<file path="src/rtl/tick_debounce.sv">
// tick_debounce: strobe-paced push-button debouncer with press/release pulses.
// Optional auto-repeat of press_pulse while held: define TICK_DEBOUNCE_REPEAT_EN.
`default_nettype none

module tick_debounce #(
    parameter int STABLE_TICKS = 4,
    parameter int CNT_W        = 8,
    parameter int HOLD_TICKS   = 50,
    parameter int RPT_TICKS    = 10
) (
    input  logic clk,
    input  logic reset,
    input  logic clk_en,
    input  logic btn_in,
    output logic btn_level,
    output logic press_pulse,
    output logic release_pulse
);

    if (STABLE_TICKS < 1 || STABLE_TICKS > (2**CNT_W) - 1) begin : g_bad_stable
        $error("tick_debounce: STABLE_TICKS out of range for CNT_W");
    end
    if (HOLD_TICKS < 1 || RPT_TICKS < 1) begin : g_bad_repeat
        $error("tick_debounce: HOLD_TICKS and RPT_TICKS must be at least 1");
    end

    typedef enum logic [1:0] {
        S_RELEASED     = 2'd0,
        S_PRESS_PEND   = 2'd1,
        S_PRESSED      = 2'd2,
        S_RELEASE_PEND = 2'd3
    } state_t;

    localparam logic [CNT_W-1:0] ACCEPT_CNT = CNT_W'(STABLE_TICKS - 1);

    logic             sync1_q, sync2_q;
    state_t           state_q, state_d;
    logic [CNT_W-1:0] cnt_q, cnt_d;
    logic             level_q, level_d;
    logic             press_q, press_d;
    logic             release_q, release_d;
    logic             accept_press;

    always_ff @(posedge clk or posedge reset) begin
        if (reset) begin
            sync1_q   <= 1'b0;
            sync2_q   <= 1'b0;
            state_q   <= S_RELEASED;
            cnt_q     <= '0;
            level_q   <= 1'b0;
            press_q   <= 1'b0;
            release_q <= 1'b0;
        end else begin
            sync1_q   <= btn_in;
            sync2_q   <= sync1_q;
            state_q   <= state_d;
            cnt_q     <= cnt_d;
            level_q   <= level_d;
            press_q   <= press_d;
            release_q <= release_d;
        end
    end

    // Any disagreement in a pending state is a bounce: fall back without a pulse.
    always_comb begin
        state_d      = state_q;
        cnt_d        = cnt_q;
        level_d      = level_q;
        accept_press = 1'b0;
        release_d    = 1'b0;
        case (state_q)
            S_RELEASED: begin
                if (sync2_q) begin
                    state_d = S_PRESS_PEND;
                    cnt_d   = '0;
                end
            end
            S_PRESS_PEND: begin
                if (!sync2_q) begin
                    state_d = S_RELEASED;
                    cnt_d   = '0;
                end else if (clk_en) begin
                    if (cnt_q == ACCEPT_CNT) begin
                        state_d      = S_PRESSED;
                        cnt_d        = '0;
                        level_d      = 1'b1;
                        accept_press = 1'b1;
                    end else begin
                        cnt_d = cnt_q + CNT_W'(1);
                    end
                end
            end
            S_PRESSED: begin
                if (!sync2_q) begin
                    state_d = S_RELEASE_PEND;
                    cnt_d   = '0;
                end
            end
            S_RELEASE_PEND: begin
                if (sync2_q) begin
                    state_d = S_PRESSED;
                    cnt_d   = '0;
                end else if (clk_en) begin
                    if (cnt_q == ACCEPT_CNT) begin
                        state_d   = S_RELEASED;
                        cnt_d     = '0;
                        level_d   = 1'b0;
                        release_d = 1'b1;
                    end else begin
                        cnt_d = cnt_q + CNT_W'(1);
                    end
                end
            end
            default: begin
                state_d = S_RELEASED;
                cnt_d   = '0;
                level_d = 1'b0;
            end
        endcase
    end

`ifdef TICK_DEBOUNCE_REPEAT_EN
    localparam int RPT_W = $clog2((HOLD_TICKS > RPT_TICKS ? HOLD_TICKS : RPT_TICKS) + 1);
    localparam logic [RPT_W-1:0] HOLD_LAST = RPT_W'(HOLD_TICKS - 1);
    localparam logic [RPT_W-1:0] RPT_LAST  = RPT_W'(RPT_TICKS - 1);

    logic [RPT_W-1:0] rpt_q, rpt_d;
    logic             armed_q, armed_d;
    logic             rpt_fire;

    always_ff @(posedge clk or posedge reset) begin
        if (reset) begin
            rpt_q   <= '0;
            armed_q <= 1'b0;
        end else begin
            rpt_q   <= rpt_d;
            armed_q <= armed_d;
        end
    end

    // Initial hold period first, then the shorter repeat interval once armed.
    always_comb begin
        rpt_d    = rpt_q;
        armed_d  = armed_q;
        rpt_fire = 1'b0;
        if (state_q != S_PRESSED || !sync2_q) begin
            rpt_d   = '0;
            armed_d = 1'b0;
        end else if (clk_en) begin
            if (rpt_q == (armed_q ? RPT_LAST : HOLD_LAST)) begin
                rpt_d    = '0;
                armed_d  = 1'b1;
                rpt_fire = 1'b1;
            end else begin
                rpt_d = rpt_q + RPT_W'(1);
            end
        end
    end

    assign press_d = accept_press | rpt_fire;
`else
    assign press_d = accept_press;
`endif

    assign btn_level     = level_q;
    assign press_pulse   = press_q;
    assign release_pulse = release_q;

endmodule

`default_nettype wire

</file>
<file path="config.mk">
export PLATFORM = asap7
export DESIGN_NAME = tick_debounce
export DESIGN_NICKNAME = d
export VERILOG_FILES = /design/src/rtl/tick_debounce.sv
export SDC_FILE = /design/constraint.sdc
export NUM_CORES = 1
export LEC_CHECK = 0
export BUFFER_PORTS_ARGS = -buffer_cell BUFx4_ASAP7_75t_R
export CAP_MARGIN = 5
export CORE_UTILIZATION = 51
export CORNER = WC
export DETAILED_ROUTE_END_ITERATION = 10
export HOLD_SLACK_MARGIN = 8.0
export PLACE_DENSITY = 0.72
export SYNTH_ARGS = -nofsm -noshare
export SYNTH_HDL_FRONTEND = slang
export SYNTH_SLANG_ARGS = --single-unit
</file>
<file path="constraint.sdc">
# times in ps, capacitances in fF
create_clock -name clk -period 570 [get_ports clk]
set_clock_uncertainty 10 [all_clocks]
set_input_delay 114 -clock clk [delete_from_list [all_inputs] [get_ports clk]]
set_output_delay 114 -clock clk [all_outputs]
set_load 5 [all_outputs]
</file>
==> qor.json <==
{
  "status": "finished clean",
  "synth_top_area_cells": "DFFASRHQNx1 (47%), INVx1 (6.5%), AND3x1 (5.7%)",
  "grt_first_pass_wirelength_um": 308,
  "drt.antenna.violating_nets": 0,
  "synth.yosys.warnings": 1,
  "final.setup.tns_ps": 0,
  "fp.dieH_um": 6.89,
  "final_cell_mix": "INVx1 (18), DFFASRHQNx1 (15), TIEHIx1 (15)",
  "design.portCount": 7,
  "die-width_um": 6.89,
  "max-clock-path-buffers": 2,
  "cts_buffers": 3,
  "cts.root.buffer_cell": "BUFx2",
  "gr-usage-m2": 0.111,
  "synth.distinct_cells": 27,
  "final_common_cell": "INVx1",
  "final_cell_count_no_fill": 140,
  "ir_worst_vdd_v": 0.000991,
  "final_layout_size_suffix_gt1_frac": 0.208,
  "routed-via-count": 779,
  "cts_htree_levels": 1,
  "rsz_0062_raised_after_global_routing": "no",
  "dp_cells": 136,
  "timing_max_transition_violations_final": 0,
  "min_period_over_period": 0.684,
  "final-hold-violation-count": 0,
  "grt_overflow": 0,
  "static-leakage-power_uw": 0.138,
  "timing.critical_path.fanout_max": 6,
  "postSynthAreaPerCell_um2": 0.143,
  "postSynthCellCount": 85,
  "floorplan.core_area_um2": 22.1,
  "holdBufCountCts": 0,
  "hold_path_class": "in2reg",
  "initial_standard_cell_utilization_of_the_core": 0.552,
  "criticalPathCategory": "reg2reg",
  "cts_tree": "built",
  "grt.busiest_layer": "M2",
  "worstMarginPinSlew_ps": 187,
  "total_power_uw": 41.9,
  "power_density_nw_per_um2": 2890,
  "place_congestion": 0.520,
  "clkSinkCount": 15,
  "period_needed_ps": 390,
  "num_antenna_cells": 0,
  "cp.arrival_ps": 417,
  "r2r_cells": 4,
  "m4_wirelength_um": 11,
  "finish.net_count": 111,
  "data_required_critical_path_ps": 597,
  "critPathLaunchType": "flip-flop",
  "routed_wl_um": 171,
  "clk_transition_reported_paths_ps": 42,
  "yosysSeqAreaShare": 0.467,
  "gr-usage-m4": 0.0180,
  "crit_path_end_kind": "flip-flop",
  "design.die.area_um2": 47.4,
  "areaGrowthSynthToFinish_pct": 19.0,
  "postcts_resize_cnt": 0,
  "grt_pass1_vias": 726,
  "syn_area_um2": 12.2,
  "routed_wl_m3_um": 83,
  "clk-insertion-delay-late_ps": 64,
  "post-route-drc-count": 0,
  "whs_path_depth": 1,
  "drt_m2_wl_um": 71,
  "grt_start_max_net_pins": 16,
  "worst-r2r-setup-slack_ps": 180,
  "row_count": 17,
  "via_per_inst": 5.56,
  "synth_top_cell_by_area": "DFFASRHQNx1",
  "timing.max_cap.violations": 0,
  "timing.final.setup_violations": 0,
  "port_buffers": 6,
  "cts_setup_buffers": 0,
  "detail_route.iter0.violations": 18,
  "slew_headroom": 0.415,
  "wire_per_inst_um": 1.22,
  "synthDominantCellAreaShare": 0.467,
  "clock.fmax_mhz": 2570,
  "postSynthRegisterBits": 15,
  "drt_pass1_iterations": 3,
  "place_hpwl_um": 134,
  "gr_layer_usage_m3": 0.0910,
  "grt.total_usage": 0.0489
}
## registers in the layout (all words and copies together), names as in the netlist
signal	cells
release_pulse	1
cnt_q	8
state_q	2
sync2_q	1
btn_level	1
press_pulse	1
sync1_q	1
## metrics by stage
stage          setup slack, ps  utilization  hold slack [ps]  instance area (um2)
2_1_floorplan              186            -             57.2                 12.8
3_3_place_gp               186        0.638             58.1                 14.1
3_5_place_dp               181        0.638             59.4                 14.1
4_1_cts                    185        0.657             43.6                 14.5
5_1_grt                    178        0.657             38.6                 14.5
6_report                   180        0.657             45.3                 14.5
## cells by family (layout without fill, tap and decap cells)
kind of cell / count (synthesis) / in the layout / share of synthesized area
XOR/XNOR: 1 / 1 / 0.0132
other: 1 / 15 / 0.00359
AND/OR/NAND/NOR: 30 / 30 / 0.251
flip-flops: 15 / 15 / 0.467
AO/OA/AOI/OAI: 17 / 17 / 0.174
buffers and inverters: 21 / 28 / 0.0910
## critical path: stages (launching register included)
cell and delay (ps):
DFFASRHQNx1 127, INVx1 56, AND5x1 86, AND3x1 45, AO221x1 39
## metal layers
layer / vias up / share of wire
M5: 0 / 0.023
M2: 417 / 0.42
M1: 320 / -
M3: 35 / 0.49
M4: 7 / 0.064
M6: 0 / 0
M7: - / 0
## power by group
group          switching [uW]  internal [uW]  total [uW]
Sequential               1.21           16.3        17.6
Combinational            4.04           2.44        6.58
Clock                    7.78           9.95        17.7
Total                    13.0           28.7        41.9
## synthesized netlist by cell type (all sizes together)
cell type,instances
AND2,4
OAI21,1
AND5,3
AO32,2
XNOR2,1
NAND2,1
OR4,1
AND4,2
NOR3,1
AOI21,2
BUF,3
OR5,2
TIEHI,1
OR3,2
DFFASRHQN,15
NOR2,4
OA21,3
AO221,2
AOI211,1
AO22,2
AO21,3
AND3,8
AO31,1
OR2,2
INV,18
## worst paths after layout
path | from | end
hold reg to reg | sync1_q | sync2_q
setup reg to reg | cnt_q[0] | cnt_q[6]
min in group asynchronous | reset | btn_level
hold / removal | btn_in | sync1_q
max in group asynchronous | reset | cnt_q[7]
setup / recovery | cnt_q[0] | cnt_q[6]
## cell type report
class / instances / area [um2]
tap: 34 / 0.991
multi-input combinational: 48 / 5.34
inverter: 18 / 0.787
clock buffer: 4 / 0.423
tie: 15 / 0.656
fill: 118 / 7.57
timing repair buffer: 6 / 0.612
sequential: 15 / 5.69
(Power assumes the default switching activity.)
